===== src/rtl/ps2_pkg.sv =====
// ps2_pkg -- shared constants, FSM encoding and frame helper for the PS/2
// receiver slice (ps2_rx_fifo and ps2_sync_fifo).
//   PS2_EXT_CODE / PS2_BRK_CODE : prefix bytes folded into entry flags
//   ENTRY_W                     : FIFO entry width {ext, brk, code[7:0]}
//   FRAME_BITS                  : start + 8 data + parity + stop
package ps2_pkg;

  localparam logic [7:0] PS2_EXT_CODE = 8'hE0;
  localparam logic [7:0] PS2_BRK_CODE = 8'hF0;
  localparam int         ENTRY_W      = 10;
  localparam int         FRAME_BITS   = 11;

  typedef enum logic [1:0] {
    IDLE  = 2'd0,
    SHIFT = 2'd1,
    CHECK = 2'd2
  } ps2_state_e;

  // Frame is held with the start bit in [0] and the stop bit in [10].
  // Good when start=0, stop=1 and data+parity have odd parity.
  function automatic logic frame_ok(input logic [10:0] f);
    return (f[0] == 1'b0) && (f[10] == 1'b1) && (^f[9:1] == 1'b1);
  endfunction

endpackage


===== src/rtl/ps2_sync_fifo.sv =====
// ps2_sync_fifo -- show-ahead synchronous FIFO.
//   clk, rst        : clock, synchronous active-high reset
//   wr_en, wr_data  : push request and data
//   rd_en           : pop request, ignored while empty
//   rd_data         : head entry (zero while empty)
//   full, empty     : occupancy flags
//   drop            : one-cycle strobe, a push was refused because full
module ps2_sync_fifo #(
  parameter int WIDTH = 10,
  parameter int DEPTH = 8
) (
  input  logic             clk,
  input  logic             rst,
  input  logic             wr_en,
  input  logic [WIDTH-1:0] wr_data,
  input  logic             rd_en,
  output logic [WIDTH-1:0] rd_data,
  output logic             full,
  output logic             empty,
  output logic             drop
);

  localparam int AW = $clog2(DEPTH);

  logic [WIDTH-1:0] mem_q [DEPTH];
  logic [AW:0]      wr_ptr_q;
  logic [AW:0]      rd_ptr_q;
  logic             do_rd;
  logic             do_wr;

  // Extra pointer MSB separates the full and empty cases.
  assign empty = (wr_ptr_q == rd_ptr_q);
  assign full  = (wr_ptr_q[AW] != rd_ptr_q[AW]) &&
                 (wr_ptr_q[AW-1:0] == rd_ptr_q[AW-1:0]);

  // A pop frees a slot in the same cycle, so push+pop on a full FIFO succeeds.
  assign do_rd = rd_en && !empty;
  assign do_wr = wr_en && (!full || do_rd);
  assign drop  = wr_en && full && !do_rd;

  always_ff @(posedge clk) begin
    if (rst) begin
      wr_ptr_q <= '0;
      rd_ptr_q <= '0;
    end else begin
      if (do_wr) wr_ptr_q <= wr_ptr_q + 1'b1;
      if (do_rd) rd_ptr_q <= rd_ptr_q + 1'b1;
    end
  end

  // Storage has no reset; the head is masked while empty instead.
  always_ff @(posedge clk) begin
    if (do_wr) mem_q[wr_ptr_q[AW-1:0]] <= wr_data;
  end

  assign rd_data = empty ? '0 : mem_q[rd_ptr_q[AW-1:0]];

endmodule


===== src/rtl/ps2_rx_fifo.sv =====
// ps2_rx_fifo -- PS/2 keyboard receiver with prefix folding and an output FIFO.
//   clk, rst       : clock, synchronous active-high reset
//   EN             : receive enable (0 aborts a partial frame silently)
//   ps2c, ps2d     : asynchronous PS/2 clock and data lines
//   rd_en          : pop the head entry
//   code, is_ext, is_break, valid, full : FIFO head and status
//   tick           : pulse when an entry is written
//   frame_err      : pulse on parity/start/stop/timeout error
//   overflow       : sticky, a decoded code was dropped (FIFO full)
//   err_count      : saturating error counter, built only when PS2_ERRCNT_EN
//                    is defined, otherwise constant zero
module ps2_rx_fifo
  import ps2_pkg::*;
#(
  parameter int FILTER_LEN  = 8,
  parameter int FIFO_DEPTH  = 8,
  parameter int TIMEOUT_CYC = 5000
) (
  input  logic       clk,
  input  logic       rst,
  input  logic       EN,
  input  logic       ps2d,
  input  logic       ps2c,
  input  logic       rd_en,
  output logic [7:0] code,
  output logic       is_ext,
  output logic       is_break,
  output logic       valid,
  output logic       full,
  output logic       tick,
  output logic       frame_err,
  output logic       overflow,
  output logic [7:0] err_count
);

  localparam int               TMO_W    = $clog2(TIMEOUT_CYC + 1);
  localparam logic [7:0]       FILT_MAX = 8'(FILTER_LEN - 1);
  localparam logic [TMO_W-1:0] TMO_MAX  = TMO_W'(TIMEOUT_CYC);
  localparam logic [3:0]       LAST_BIT = 4'(FRAME_BITS - 1);

  // Input synchronisers and clock filter; idle line level is high.
  logic       ps2c_s1_q, ps2c_s2_q, ps2d_s1_q, ps2d_s2_q;
  logic       filt_q;
  logic [7:0] fcnt_q;
  logic       fall;

  always_ff @(posedge clk) begin
    if (rst) begin
      ps2c_s1_q <= 1'b1;
      ps2c_s2_q <= 1'b1;
      ps2d_s1_q <= 1'b1;
      ps2d_s2_q <= 1'b1;
      filt_q    <= 1'b1;
      fcnt_q    <= '0;
    end else begin
      ps2c_s1_q <= ps2c;
      ps2c_s2_q <= ps2c_s1_q;
      ps2d_s1_q <= ps2d;
      ps2d_s2_q <= ps2d_s1_q;
      // Count consecutive samples that disagree with the filtered level;
      // any agreeing sample restarts the count.
      if (ps2c_s2_q == filt_q) begin
        fcnt_q <= '0;
      end else if (fcnt_q == FILT_MAX) begin
        filt_q <= ps2c_s2_q;
        fcnt_q <= '0;
      end else begin
        fcnt_q <= fcnt_q + 8'd1;
      end
    end
  end

  // Strobe in the cycle the filtered clock is about to go from 1 to 0.
  assign fall = filt_q && !ps2c_s2_q && (fcnt_q == FILT_MAX);

  // Deframer FSM.
  ps2_state_e       state_q, state_d;
  logic [3:0]       bit_cnt_q, bit_cnt_d;
  logic [10:0]      shift_q, shift_d;
  logic [TMO_W-1:0] tmo_q, tmo_d;
  logic             ext_q, ext_d, brk_q, brk_d;
  logic             push, err;
  logic             tick_q, ferr_q, ovf_q;

  logic [ENTRY_W-1:0] head;
  logic               empty, drop;

  always_ff @(posedge clk) begin
    if (rst) begin
      state_q   <= IDLE;
      bit_cnt_q <= '0;
      shift_q   <= '0;
      tmo_q     <= '0;
      ext_q     <= 1'b0;
      brk_q     <= 1'b0;
      tick_q    <= 1'b0;
      ferr_q    <= 1'b0;
      ovf_q     <= 1'b0;
    end else begin
      state_q   <= state_d;
      bit_cnt_q <= bit_cnt_d;
      shift_q   <= shift_d;
      tmo_q     <= tmo_d;
      ext_q     <= ext_d;
      brk_q     <= brk_d;
      tick_q    <= push && !drop;
      ferr_q    <= err;
      ovf_q     <= ovf_q || drop;
    end
  end

  always_comb begin
    state_d   = state_q;
    bit_cnt_d = bit_cnt_q;
    shift_d   = shift_q;
    tmo_d     = tmo_q;
    ext_d     = ext_q;
    brk_d     = brk_q;
    push      = 1'b0;
    err       = 1'b0;
    if (!EN) begin
      // Partial frame discarded without error; prefix flags are kept.
      state_d = IDLE;
      tmo_d   = '0;
    end else begin
      case (state_q)
        IDLE: begin
          if (fall) begin
            shift_d   = {ps2d_s2_q, shift_q[10:1]};
            bit_cnt_d = 4'd1;
            tmo_d     = '0;
            state_d   = SHIFT;
          end
        end
        SHIFT: begin
          if (fall) begin
            shift_d   = {ps2d_s2_q, shift_q[10:1]};
            bit_cnt_d = bit_cnt_q + 4'd1;
            tmo_d     = '0;
            if (bit_cnt_q == LAST_BIT) state_d = CHECK;
          end else begin
            tmo_d = tmo_q + 1'b1;
            if (tmo_d == TMO_MAX) begin
              state_d = IDLE;
              err     = 1'b1;
              ext_d   = 1'b0;
              brk_d   = 1'b0;
            end
          end
        end
        CHECK: begin
          state_d = IDLE;
          if (!frame_ok(shift_q)) begin
            err   = 1'b1;
            ext_d = 1'b0;
            brk_d = 1'b0;
          end else if (shift_q[8:1] == PS2_EXT_CODE) begin
            ext_d = 1'b1;
          end else if (shift_q[8:1] == PS2_BRK_CODE) begin
            brk_d = 1'b1;
          end else begin
            push  = 1'b1;
            ext_d = 1'b0;
            brk_d = 1'b0;
          end
        end
        default: state_d = IDLE;
      endcase
    end
  end

  ps2_sync_fifo #(
    .WIDTH (ENTRY_W),
    .DEPTH (FIFO_DEPTH)
  ) u_fifo (
    .clk     (clk),
    .rst     (rst),
    .wr_en   (push),
    .wr_data ({ext_q, brk_q, shift_q[8:1]}),
    .rd_en   (rd_en),
    .rd_data (head),
    .full    (full),
    .empty   (empty),
    .drop    (drop)
  );

  assign code      = head[7:0];
  assign is_break  = head[8];
  assign is_ext    = head[9];
  assign valid     = !empty;
  assign tick      = tick_q;
  assign frame_err = ferr_q;
  assign overflow  = ovf_q;

`ifdef PS2_ERRCNT_EN
  logic [7:0] errcnt_q;
  always_ff @(posedge clk) begin
    if (rst) begin
      errcnt_q <= '0;
    end else if ((err || drop) && errcnt_q != 8'hFF) begin
      errcnt_q <= errcnt_q + 8'd1;
    end
  end
  assign err_count = errcnt_q;
`else
  assign err_count = 8'h00;
`endif

endmodule


===== config.mk =====
export PLATFORM = ihp-sg13g2
export DESIGN_NAME = ps2_rx_fifo
export DESIGN_NICKNAME = d
export VERILOG_FILES = /design/src/rtl/ps2_pkg.sv /design/src/rtl/ps2_sync_fifo.sv /design/src/rtl/ps2_rx_fifo.sv
export SDC_FILE = /design/constraint.sdc
export NUM_CORES = 1
export LEC_CHECK = 0
export CORE_ASPECT_RATIO = 1.25
export CORE_MARGIN = 20
export CORE_UTILIZATION = 55
export DETAILED_ROUTE_END_ITERATION = 6
export DONT_BUFFER_PORTS = 1
export MAX_ROUTING_LAYER = Metal4
export PLACE_DENSITY = 0.74
export SETUP_SLACK_MARGIN = 0.02
export SLEW_MARGIN = 20
export SYNTH_ARGS = -nofsm -noshare
export SYNTH_HDL_FRONTEND = slang
export SYNTH_SLANG_ARGS = --single-unit

===== constraint.sdc =====
create_clock -name clk -period 4.6 [get_ports clk]
set_clock_uncertainty 0.2 [all_clocks]
set_input_delay 0.92 -clock clk [delete_from_list [all_inputs] [get_ports clk]]
set_output_delay 0.92 -clock clk [all_outputs]
set_load 0.005 [all_outputs]

; After elaboration in Yosys (flattened, before gate mapping)
; Memory sizes are Yosys's and may differ from the RTL's. A register that Yosys moved wholly into a read port is not among the register bits.
; Cells that the tools add are included.
[word_totals]
ff_bits = 56
ram_bits = 80
inputBits = 6
output_inout_bits = 23
elab_cells = 111
memories = 1
[op_classes]
n_addsub = 5
n_eq_ne = 19
n_mux = 35
n_bitwise = 3
n_reduce_logical = 31
[mem_list]
columns = memory, words, word_bits, rd, rd_clocked_by_memory_dff, wr, line
row1 = u_fifo.mem_q, 8, 10, 1, 1, 1, ps2_sync_fifo.sv:25  ; logic [WIDTH-1:0] mem_q [DEPTH];
[ops]
columns = operator, count
row1 = $mux 13, 2
row2 = $pmux 13 s2, 1
row3 = $mux 1, 18
row4 = $eq 8x8->1 const B, 2
row5 = $add 13x1->13 const B, 1
row6 = $eq 13x13->1 const B, 1
row7 = $add 4x1->4 const B, 3
row8 = $logic_and 1x1->1, 10
row9 = $mux 10, 1
row10 = $reduce_and 5->1, 2
row11 = $ne 3x3->1 const B, 3
row12 = $reduce_xor 9->1, 1
row13 = $add 8x1->8 const B, 1
row14 = $eq 8x3->1 const B, 1
row15 = $mux 2, 4
row16 = $mux 4, 2
row17 = $ne 2x2->1 const B, 4
row18 = $pmux 4 s2, 1
row19 = $mux 3, 2
row20 = $pmux 1 s2, 3
row21 = $reduce_and 3->1, 2
row22 = $logic_not 1->1, 5
row23 = $eq 4x4->1, 1
row24 = $eq 4x4->1 const B, 1
row25 = other kinds (15), 21

; Longest topological paths before layout
; Gate-level depths: netlist of run 1.
[depth]
ltp_word = 10
depth_mapped = 11
depth_no_buf = 7

; Hierarchy
; A second synthesis of run 1 with hierarchy kept.
[unflattened]
cells_unflattened = 599
area_unflattened_um2 = 12475.7
[by_module_without_submodules]
columns = module, instances, cells_each, area_each_um2, seq_area_each_um2
row1 = ps2_sync_fifo, 1, 301, 7807.4, 4458.0
row2 = ps2_rx_fifo, 1, 298, 4668.4, 2351.5

; Worst setup path before layout of run 1
; OpenSTA, ideal clock, no wires.
[synth_path]
path_type = in2reg
startpoint = input EN
endpoint = memory u_fifo.mem_q[0][0]
setup_ns = 0.118
arrival_time_ns = 1.920
required_time_ns = 4.282
path_slack_ns = 2.362
stages = 6
path_buffers = 2
path_cell_list = buf_1 inv_1 nor4_1 nand4_1 buf_8 mux2_1
[synth_via]
elab_chain_cells = 4
[synth_rtl]
columns = element, line
row1 = from (decl), ps2_rx_fifo.sv:21  ; input logic EN,
row2 = $mux 1, ps2_rx_fifo.sv:121  ; if (!EN) begin
row3 = $logic_and 1x1->1, ps2_sync_fifo.sv:38  ; assign do_wr = wr_en && (!full || do_rd);
row4 = $mux 1, ps2_sync_fifo.sv:53  ; if (do_wr) mem_q[wr_ptr_q[AW-1:0]] <= wr_data;
row5 = $mux 1 (implied by the code), ps2_sync_fifo.sv:53
row6 = to (decl), ps2_sync_fifo.sv:25
; Every way passes these cells.

==> results of run 1 <==
## registers in the layout, summed over array words and instances, names as in the netlist, named ones only
signal and flops:
filt_q 1, tmo_q 13, u_fifo.wr_ptr_q 4, ps2c_s2_q 1
ps2d_s2_q 1, state_q 2, shift_q 11, u_fifo.mem_q 80
ps2c_s1_q 1, ext_q 1, brk_q 1, tick 1
frame_err 1, overflow 1, u_fifo.rd_ptr_q 4, bit_cnt_q 4
fcnt_q 8, ps2d_s1_q 1
## kinds of logic (layout without fill, tap and decap cells)
kind of cell	Yosys count	after routing	share of synthesized area (%)
compound gates	81	81	6.028
xor+xnor	26	26	2.950
buf+inv	83	118	5.688
flops	139	139	53.23
mux	102	102	17.59
other cells	2	147	0.1135
simple gates	205	205	14.40
## through the flow
stage          worst slack [ns]  hold slack (ns)  cells  util [%]  instance area, um2
2_1_floorplan             2.362          0.06648    783         -               13840
3_3_place_gp              1.992          0.06866    758     59.77               13500
3_5_place_dp              1.931          0.07268    758     59.77               13500
4_1_cts                   1.685          0.08209    818     66.69               15070
5_1_grt                   1.626          0.08551    818     66.69               15070
6_report                  1.723          0.07895    818     66.69               15070
## per-layer routing
layer / up-vias / share of wire [%] / track usage [%]
Metal2: 2193 / 58 / 20.31
Metal4: 0 / 2.0 / 0.01206
Metal3: 92 / 40 / 10.94
Metal1: 2560 / - / -
Metal5: - / 0 / -
## power by group through the flow
stage	registers, uW	clock network (uW)	logic [uW]
after floorplan	1650	0	19.4
after global placement	1650	0	16.3
after detailed placement	1650	0	16.4
after CTS	1640	1500	16.5
after global routing	1630	1560	22.5
final	1640	1480	18.9
## cells in the final DEF, fill, tap and decap left out, types with 9 or more instances in the layout
cell      instances
a21o_1            9
nand3_1          24
inv_1            30
xnor2_1          16
buf_8            33
nor2_1           52
nor3_1           14
nand2_1          28
mux2_1           82
nand2b_1         10
mux4_1           20
tiehi           139
dfrbpq_1        139
or2_1            10
o21ai_1          19
nand4_1          21
a21oi_1          51
nand3b_1          9
buf_16           16
buf_1            39
nor2b_1          15
xor2_1           10
## critical path: cells and delay by family, from the launching register on
| family | cells | cell delay, ns |
|---|---|---|
| muxes | 1 | 0.32 |
| DFF | 1 | 0.38 |
| buffers and inverters | 1 | 0.41 |
| and+or+nand+nor | 2 | 0.16 |
| AOI/OAI and AO/OA | 1 | 0.12 |
## final timing paths
path / slack [ns] / from / cells after the start / endpoint
worst max register to register: 2.06 / shift_q[1] / 11 / u_fifo.mem_q[3][1]
worst max-delay path: 1.72 / flip-flop / 5 / code[7]
worst min-delay path: 0.08 / ps2d_s1_q / 1 / ps2d_s2_q
worst min register to register: 0.08 / ps2d_s1_q / 1 / ps2d_s2_q
## synth_stat cells, types with 2 or more instances
master    number
a21o_1         9
a21oi_1       51
a22oi_1        2
and2_1         5
and3_1         2
and4_1         2
buf_1         51
buf_2          3
buf_8          9
dfrbpq_1     139
inv_1         19
mux2_1        82
mux4_1        20
nand2_1       28
nand2b_1      10
nand3_1       24
nand3b_1       9
nand4_1       21
nor2_1        52
nor2b_1       15
nor3_1        14
nor4_1         8
o21ai_1       19
or2_1         10
or3_1          2
xnor2_1       16
xor2_1        10
## cell type report
class	instances	area share [%]
Timing Repair Buffer	39	1.879
Sequential cell	139	45.19
Clock inverter	11	0.3974
Inverter	19	0.6864
Clock buffer	49	9.983
Tie cell	147	7.081
Multi-Input combinational cell	414	34.78
==> flow_summary.json, run 1 <==
{
  "via_per_inst": 5.923,
  "maxSlewViolCount": 0,
  "overflow": 0,
  "portBuffers": 0,
  "power_frac_comb_pct": 0.6,
  "rows": 44,
  "p_leak_uw": 0.5643,
  "max_slew_margin_pct": 73.20,
  "num-fill-cells": 1030,
  "clk_latency_ns": 0.37,
  "path_clk_slew_ns": 0.02,
  "cts_buffers": 49,
  "drive_above_1_share_pct": 6.235,
  "synth_flop_cell": "dfrbpq_1",
  "clock_sinks": 139,
  "ctsHoldBuffers": 0,
  "finalSetupViolCount": 0,
  "die_w_um": 176.4,
  "cp_max_fo": 8,
  "grt_setup_unrepaired": "false",
  "dr_wl_metal3_um": 8190,
  "via_count": 4845,
  "peakVddDrop_mv": 4.021,
  "first_global_vias": 4859,
  "worstSetupPathType": "reg -> out",
  "power_density_mw_per_mm2": 208.1,
  "postRouteAntennaNets": 0,
  "switching_share_pct": 14.69,
  "area_growth_syn_to_layout_pct": 17.79,
  "cts_resized": 0,
  "routabilityCongestion": 0.6281,
  "drv_fanout": 1,
  "drtIter0Drc": 235,
  "hold_viol": 0,
  "yosysTopAreaCellShare_pct": 53.23,
  "initial_core_util_pct": 56.62,
  "clkPwrFrac_pct": 47.2,
  "ff_latch_area_mm2": 0.006809,
  "worst_pin_slew_ns": 0.6720,
  "grt_pass1_wl_um": 32540,
  "worst_path_largest_cell_delay_ns": 0.41,
  "fmax_mhz": 347.6,
  "yosysTopAreaCell": "dfrbpq_1",
  "path_cells": "buf_1 -> mux4_1 -> nor2b_1 -> a21oi_1 -> nor2_1",
  "routed_wl_um": 20350,
  "worstPathRequired_ns": 3.48,
  "multi_input_area_mm2": 0.005240,
  "violations": "max-fanout violations",
  "outcome": "finished, violations left",
  "power.switching_uw": 460.5,
  "ys_ff_latch": 139,
  "htree_levels": 5,
  "hpwl_um": 14790,
  "p_int_uw": 2674,
  "power_uw": 3135,
  "worstPathArrival_ns": 1.76,
  "num_antenna_cells": 0,
  "synth_warnings": 1,
  "fp.coreArea_mm2": 0.02259,
  "min_path_type": "reg -> reg",
  "antenna_found_initial": 0,
  "synthTopCellsByArea": "dfrbpq_1 53%, mux2_1 12%, mux4_1 6.0%",
  "die_y_um": 210.5,
  "netlist_instances": 638,
  "drc": 0,
  "ios": 29,
  "firstDrtPassIters": 4,
  "route.metal4.wl_um": 397,
  "yosysSeqAreaShare_pct": 53.23,
  "synthesis.area_mm2": 0.01279,
  "tapCellCount": 0,
  "start_kind": "flip-flop",
  "avgSynthCellArea_um2": 20.05,
  "cts_root_buf": "buf_8",
  "p_seq_share_pct": 52.2,
  "cp-end-kind": "output port",
  "clk_path_buf_depth": 3,
  "fin_crit_ns": 2.877,
  "slowest_stage": "buf_1",
  "ys_types": 33,
  "grt_use_total_pct": 10.46,
  "wl_per_cell_um": 24.88,
  "metal2_length_um": 11770,
  "final_nets": 815,
  "maxCapViolCount": 0,
  "setup_tns_ns": 0,
  "cts_tree": "done",
  "cts_setup_buffers": 0,
  "dieArea_mm2": 0.03713,
  "finalCritPeriodShare_pct": 62.53,
  "grt_max_degree": 34
}
No activity file was read; power rests on OpenSTA's default activity.
==> run 2, diff against run 1 <==
--- a/config.mk
+++ b/config.mk
@@ -5,13 +5,14 @@
 export SDC_FILE = /design/constraint.sdc
 export NUM_CORES = 1
 export LEC_CHECK = 0
+export ABC_AREA = 1
 export CORE_ASPECT_RATIO = 1.25
 export CORE_MARGIN = 20
 export CORE_UTILIZATION = 55
 export DETAILED_ROUTE_END_ITERATION = 6
 export DONT_BUFFER_PORTS = 1
 export MAX_ROUTING_LAYER = Metal4
-export PLACE_DENSITY = 0.74
+export PLACE_DENSITY = 0.77
 export SETUP_SLACK_MARGIN = 0.02
 export SLEW_MARGIN = 20
 export SYNTH_ARGS = -nofsm -noshare
==> constraint.sdc (replaced) <==
create_clock -name clk -period 2.4 [get_ports clk]
set_clock_uncertainty 0.2 [all_clocks]
set_input_delay 0.48 -clock clk [delete_from_list [all_inputs] [get_ports clk]]
set_output_delay 0.48 -clock clk [all_outputs]
set_load 0.005 [all_outputs]
==> flow_summary.json, run 2 <==
{
  "dpl.cell_count": 932,
  "final_cell_mix": "139 x tiehi, 138 x dfrbpq_1, 133 x o21ai_1",
  "netlist_instances": 777,
  "power_density_mw_per_mm2": 398.9,
  "worst_pin_slew_ns": 0.3573,
  "hpwl_um": 15130,
  "maxCapViolCount": 0,
  "power_uw": 5996,
  "peakVddDrop_mv": 9.339,
  "drv_fanout": 1,
  "wl_per_cell_um": 21.06,
  "fmax_mhz": 453.6,
  "max_slew_margin_pct": 85.75,
  "initial_core_util_pct": 56.90,
  "via_count": 5553,
  "drive_above_1_share_pct": 8.032,
  "ys_ff_latch": 139,
  "hold_viol": 0,
  "firstDrtPassIters": 6,
  "cts_buffers": 49,
  "finalSetupViolCount": 0,
  "ys_types": 31,
  "die_y_um": 207.5,
  "clock_sinks": 139,
  "min_path_cells": 1,
  "final_nets": 993,
  "finalCritPeriodShare_pct": 91.86,
  "htree_levels": 5,
  "final_common_cell": "tiehi",
  "reg2reg_depth": 12,
  "yosysSeqAreaShare_pct": 55.18,
  "violations": "max-fanout violations",
  "antenna_found_initial": 0,
  "min_path_type": "reg -> reg",
  "num_antenna_cells": 0,
  "grt_setup_unrepaired": "false",
  "yosysTopAreaCellShare_pct": 55.18,
  "via_per_inst": 5.575,
  "grt_use_total_pct": 11.35,
  "hold_path_startpoint": "ps2d_s1_q",
  "p_leak_uw": 0.4996,
  "synthMostInstantiatedCell": "dfrbpq_1",
  "portBuffers": 0,
  "ios": 29,
  "hold_end": "ps2d_s2_q",
  "overflow": 0,
  "cp-end-kind": "output port",
  "path_clk_slew_ns": 0.02,
  "tapCellCount": 0,
  "die_w_um": 174.0,
  "avgSynthCellArea_um2": 15.88,
  "rows": 43,
  "start_kind": "flip-flop",
  "fin_crit_ns": 2.205,
  "worstSetupPathType": "reg -> out",
  "area_growth_syn_to_layout_pct": 21.77,
  "synthesis.area_mm2": 0.01234,
  "dieArea_mm2": 0.03610,
  "drc": 0,
  "first_global_vias": 5594,
  "worstPathArrival_ns": 1.52,
  "worst-r2r-setup-slack_ns": 0.29,
  "outcome": "finished, violations left",
  "synthTopCellsByArea": "dfrbpq_1 55%, o21ai_1 9.8%, nand2_1 6.5%",
  "r2r-start": "shift_q[7]",
  "cp_max_fo": 8,
  "cts_setup_buffers": 0,
  "clk_path_buf_depth": 3,
  "postRouteAntennaNets": 0,
  "routabilityCongestion": 0.6109,
  "grt_max_degree": 17,
  "drtIter0Drc": 302,
  "layoutNonFillerInstCount": 996,
  "synth_commonest_cells": "139 x dfrbpq_1, 133 x o21ai_1, 111 x nand2_1, 76 x inv_1, 60 x a21oi_1",
  "fp.coreArea_mm2": 0.02169,
  "synth_flop_cell": "dfrbpq_1",
  "yosysTopAreaCell": "dfrbpq_1",
  "clk_latency_ns": 0.37,
  "worstPathRequired_ns": 1.72,
  "grt_pass1_wl_um": 34100,
  "setup_tns_ns": 0,
  "cts_tree": "done",
  "r2r_end": "u_fifo.mem_q[7][6]",
  "maxSlewViolCount": 0,
  "cts_root_buf": "buf_8",
  "synth_warnings": 1,
  "largest_reg_flops": 80,
  "routed_wl_um": 20980
}
[run 2: changes by cell type after synthesis, moves of 10 or more]
cell      change
nor2b_1      -10
nand4_1      -10
a22oi_1      +10
o21ai_1     +114
mux2_1       -72
buf_1        -11
mux4_1       -20
nand2_1      +83
or2_1        -10
inv_1        +57
nand2b_1     +10
[run 2: critical path, cell delays in order (launching register included)]
cell and delay, ns:
dfrbpq_1 0.28, xnor2_1 0.14, nand3_1 0.13, nor2_1 0.13
inv_1 0.13, buf_1 0.18, o21ai_1 0.07, a21oi_1 0.08
[run 2: worst max-delay path by stage]
| stage | to | slack, ns | startpoint | cells past startpoint |
|---|---|---|---|---|
| floorplan | u_fifo.mem_q[7][0] | 0.70 | shift_q[7] | 12 |
| global route | code[5] | 0.05 | u_fifo.wr_ptr_q[1] | 7 |
| finish | code[5] | 0.20 | u_fifo.wr_ptr_q[1] | 7 |
| global placement | u_fifo.mem_q[7][6] | 0.38 | shift_q[7] | 12 |
| detailed placement | u_fifo.mem_q[7][6] | 0.31 | shift_q[7] | 12 |
| CTS | code[4] | 0.04 | flip-flop | 7 |
[run 2: timing repair]
| item | in CTS | in global routing |
|---|---|---|
| hold endpoints to repair | 15 | 0 |
| resized for setup | 0 | 4 |
| hold buffers | 3 | 0 |
| endpoints found under the setup margin | 0 | 6 |
[run 2: area by class of cell]
class | count | area [um2]
tie | 147 | 1067
fill | 1031 | 6661
multi-input combinational | 507 | 4650
clock inverter | 11 | 59.88
sequential | 139 | 6811
clock buffer | 49 | 1504
inverter | 79 | 440.9
timing repair buffer | 64 | 495.3
[run 2: per-layer routing]
metal	wire length (um)	global-route usage, %	vias to the layer above
Metal1	-	-	2973
Metal2	11880	22.44	2446
Metal3	8277	11.37	134
Metal4	815	0.2178	0
Metal5	0	-	-
[run 2: where the power goes]
part | internal (uW) | total, uW | switching, uW
sequential | 3140 | 3140 | 0.853
clock | 1990 | 2810 | 826
combinational | 6.58 | 46.6 | 40.0
total | 5130 | 6000 | 867
[run 2: cell families (layout without fill, tap and decap cells)]
logic type | Yosys count | in the layout | synth area share [%]
mux | 10 | 10 | 1.470
buf+inv | 129 | 203 | 7.028
compound gates | 216 | 216 | 16.54
flops | 139 | 139 | 55.18
simple gates | 266 | 266 | 17.91
other cells | 2 | 147 | 0.1176
xor+xnor | 15 | 15 | 1.764
[run 2: metrics by stage]
step / cell area [um2] / setup slack, ns / utilization, % / hold slack (ns)
global route: 15030 / 0.04582 / 69.29 / 0.08324
global placement: 13400 / 0.3792 / 61.78 / 0.05442
detailed placement: 13400 / 0.3059 / 61.78 / 0.05740
CTS: 15010 / 0.03631 / 69.22 / 0.06401
floorplan: 13390 / 0.6952 / - / 0.04560
finish: 15030 / 0.1955 / 69.29 / 0.06201
==> run 3, diff against run 2 <==
--- a/config.mk
+++ b/config.mk
@@ -8,11 +8,10 @@
 export ABC_AREA = 1
 export CORE_ASPECT_RATIO = 1.25
 export CORE_MARGIN = 20
-export CORE_UTILIZATION = 55
+export CORE_UTILIZATION = 30
 export DETAILED_ROUTE_END_ITERATION = 6
 export DONT_BUFFER_PORTS = 1
 export MAX_ROUTING_LAYER = Metal4
-export PLACE_DENSITY = 0.77
 export SETUP_SLACK_MARGIN = 0.02
 export SLEW_MARGIN = 20
 export SYNTH_ARGS = -nofsm -noshare
==> flow_summary.json, run 3 (synthesis results as in run 2) <==
{
  "max_slew_margin_pct": 86.50,
  "cts_root_buf": "buf_8",
  "clock_sinks": 139,
  "cts_tree": "done",
  "start_kind": "flip-flop",
  "outcome": "finished, violations left",
  "drv_fanout": 1,
  "hpwl_um": 15130,
  "num-fill-cells": 2569,
  "via_count": 5349,
  "clk_path_buf_depth": 3,
  "drtIter0Drc": 267,
  "top_usage_layer": "Metal2",
  "use_metal3_pct": 7.910,
  "min_path_type": "reg -> reg",
  "use_metal4_pct": 0,
  "worst_pin_slew_ns": 0.3385,
  "maxCapViolCount": 0,
  "fin_util_pct": 37.15,
  "worstPathArrival_ns": 1.50,
  "path_clk_slew_ns": 0.02,
  "antenna_found_initial": 0,
  "tapCellCount": 0,
  "num_antenna_cells": 0,
  "wl_per_cell_um": 20.91,
  "drive_above_1_share_pct": 7.863,
  "final_nets": 989,
  "first_global_vias": 5465,
  "power_uw": 6011,
  "setup_tns_ns": 0,
  "finalSetupViolCount": 0,
  "dp_slack_ns": 0.3046,
  "die_y_um": 266.8,
  "hold_viol": 0,
  "final_cell_mix": "139 x dfrbpq_1, 139 x tiehi, 133 x o21ai_1",
  "rows": 59,
  "clk_latency_ns": 0.38,
  "power_density_mw_per_mm2": 400.9,
  "routed_wl_um": 20740,
  "worstSetupPathType": "reg -> out",
  "p_leak_uw": 1.651,
  "r2r_end": "u_fifo.mem_q[7][8]",
  "cp-end-kind": "output port",
  "place_area_mm2": 0.01337,
  "reg2reg_depth": 12,
  "grt_use_total_pct": 6.658,
  "grt_max_degree": 17,
  "maxSlewViolCount": 0,
  "htree_levels": 5,
  "fmax_mhz": 458.9,
  "largest_reg_flops": 80,
  "grt_util_metal2_pct": 11.76,
  "routabilityCongestion": 0.5838,
  "die_w_um": 221.4,
  "fin_ws_ns": 0.2208,
  "grt_pass1_wl_um": 33750,
  "peakVddDrop_mv": 5.613,
  "fp.coreArea_mm2": 0.04036,
  "hold_end": "fcnt_q[0]",
  "postRouteAntennaNets": 0,
  "drc": 0,
  "hold_path_startpoint": "fcnt_q[0]",
  "cts_buffers": 49,
  "finalInstanceArea_mm2": 0.01499,
  "via_per_inst": 5.392,
  "initial_core_util_pct": 30.58,
  "ios": 29,
  "overflow": 0,
  "violations": "max-fanout violations",
  "dieArea_mm2": 0.05907,
  "fin_crit_ns": 2.179,
  "portBuffers": 0,
  "grt_setup_unrepaired": "false",
  "worst-r2r-setup-slack_ns": 0.30,
  "r2r-start": "shift_q[7]",
  "finalCritPeriodShare_pct": 90.80,
  "cp_max_fo": 8,
  "firstDrtPassIters": 4,
  "worstPathRequired_ns": 1.72,
  "min_path_cells": 1,
  "area_growth_syn_to_layout_pct": 21.48
}
run 3: cell types whose count changed in the layout (fill, tap and decap cells not counted), sizes merged:
cell and change:
buf -4
run 3: final cells by class:
| type | instances | area [um2] | share of cell area, % |
|---|---|---|---|
| Timing Repair Buffer | 60 | 466.3 | 3.110 |
| Inverter | 79 | 435.5 | 2.905 |
| Tie cell | 147 | 1067 | 7.116 |
| Clock inverter | 11 | 59.88 | 0.3994 |
| Clock buffer | 49 | 1504 | 10.03 |
| Sequential cell | 139 | 6809 | 45.42 |
| Multi-Input combinational cell | 507 | 4650 | 31.02 |
run 3: how the worst max path moves through the flow:
stage | startpoint | to | slack, ns
finish | flip-flop | code[2] | 0.22
global route | flip-flop | code[6] | 0.03
CTS | u_fifo.wr_ptr_q[1] | code[1] | 0.17
detailed placement | shift_q[7] | u_fifo.mem_q[7][8] | 0.30
global placement | shift_q[7] | u_fifo.mem_q[7][0] | 0.39
floorplan | shift_q[7] | u_fifo.mem_q[7][0] | 0.70
run 3: power breakdown:
group          switching [uW]  internal (uW)
clock network             840           1990
logic                    38.9           6.58
registers               0.799           3140
run 3: layer usage:
| layer | vias to the layer above | routed length [um] |
|---|---|---|
| Metal3 | 78 | 9065 |
| Metal1 | 2956 | - |
| Metal5 | - | 0 |
| Metal2 | 2315 | 11170 |
| Metal4 | 0 | 504 |
run 3: timing repair:
item / CTS / global route
gates resized for setup: 0 / 1
setup buffers: 0 / 0
setup endpoints to repair: 0 / 6
hold endpoints to repair: 15 / 0
hold buffers: 3 / 0
run 3: critical path, stage by stage, from the launching register on:
cell	delay [ns]
dfrbpq_1	0.24
buf_1	0.21
buf_1	0.23
mux2_1	0.21
a22oi_1	0.10
a21oi_1	0.13
run 3: stage by stage:
stage          instances  hold WS (ns)
2_1_floorplan        922       0.04560
4_1_cts              991       0.06960
3_5_place_dp         928       0.06402
3_3_place_gp         928       0.05506
5_1_grt              992       0.03402
6_report             992       0.06571
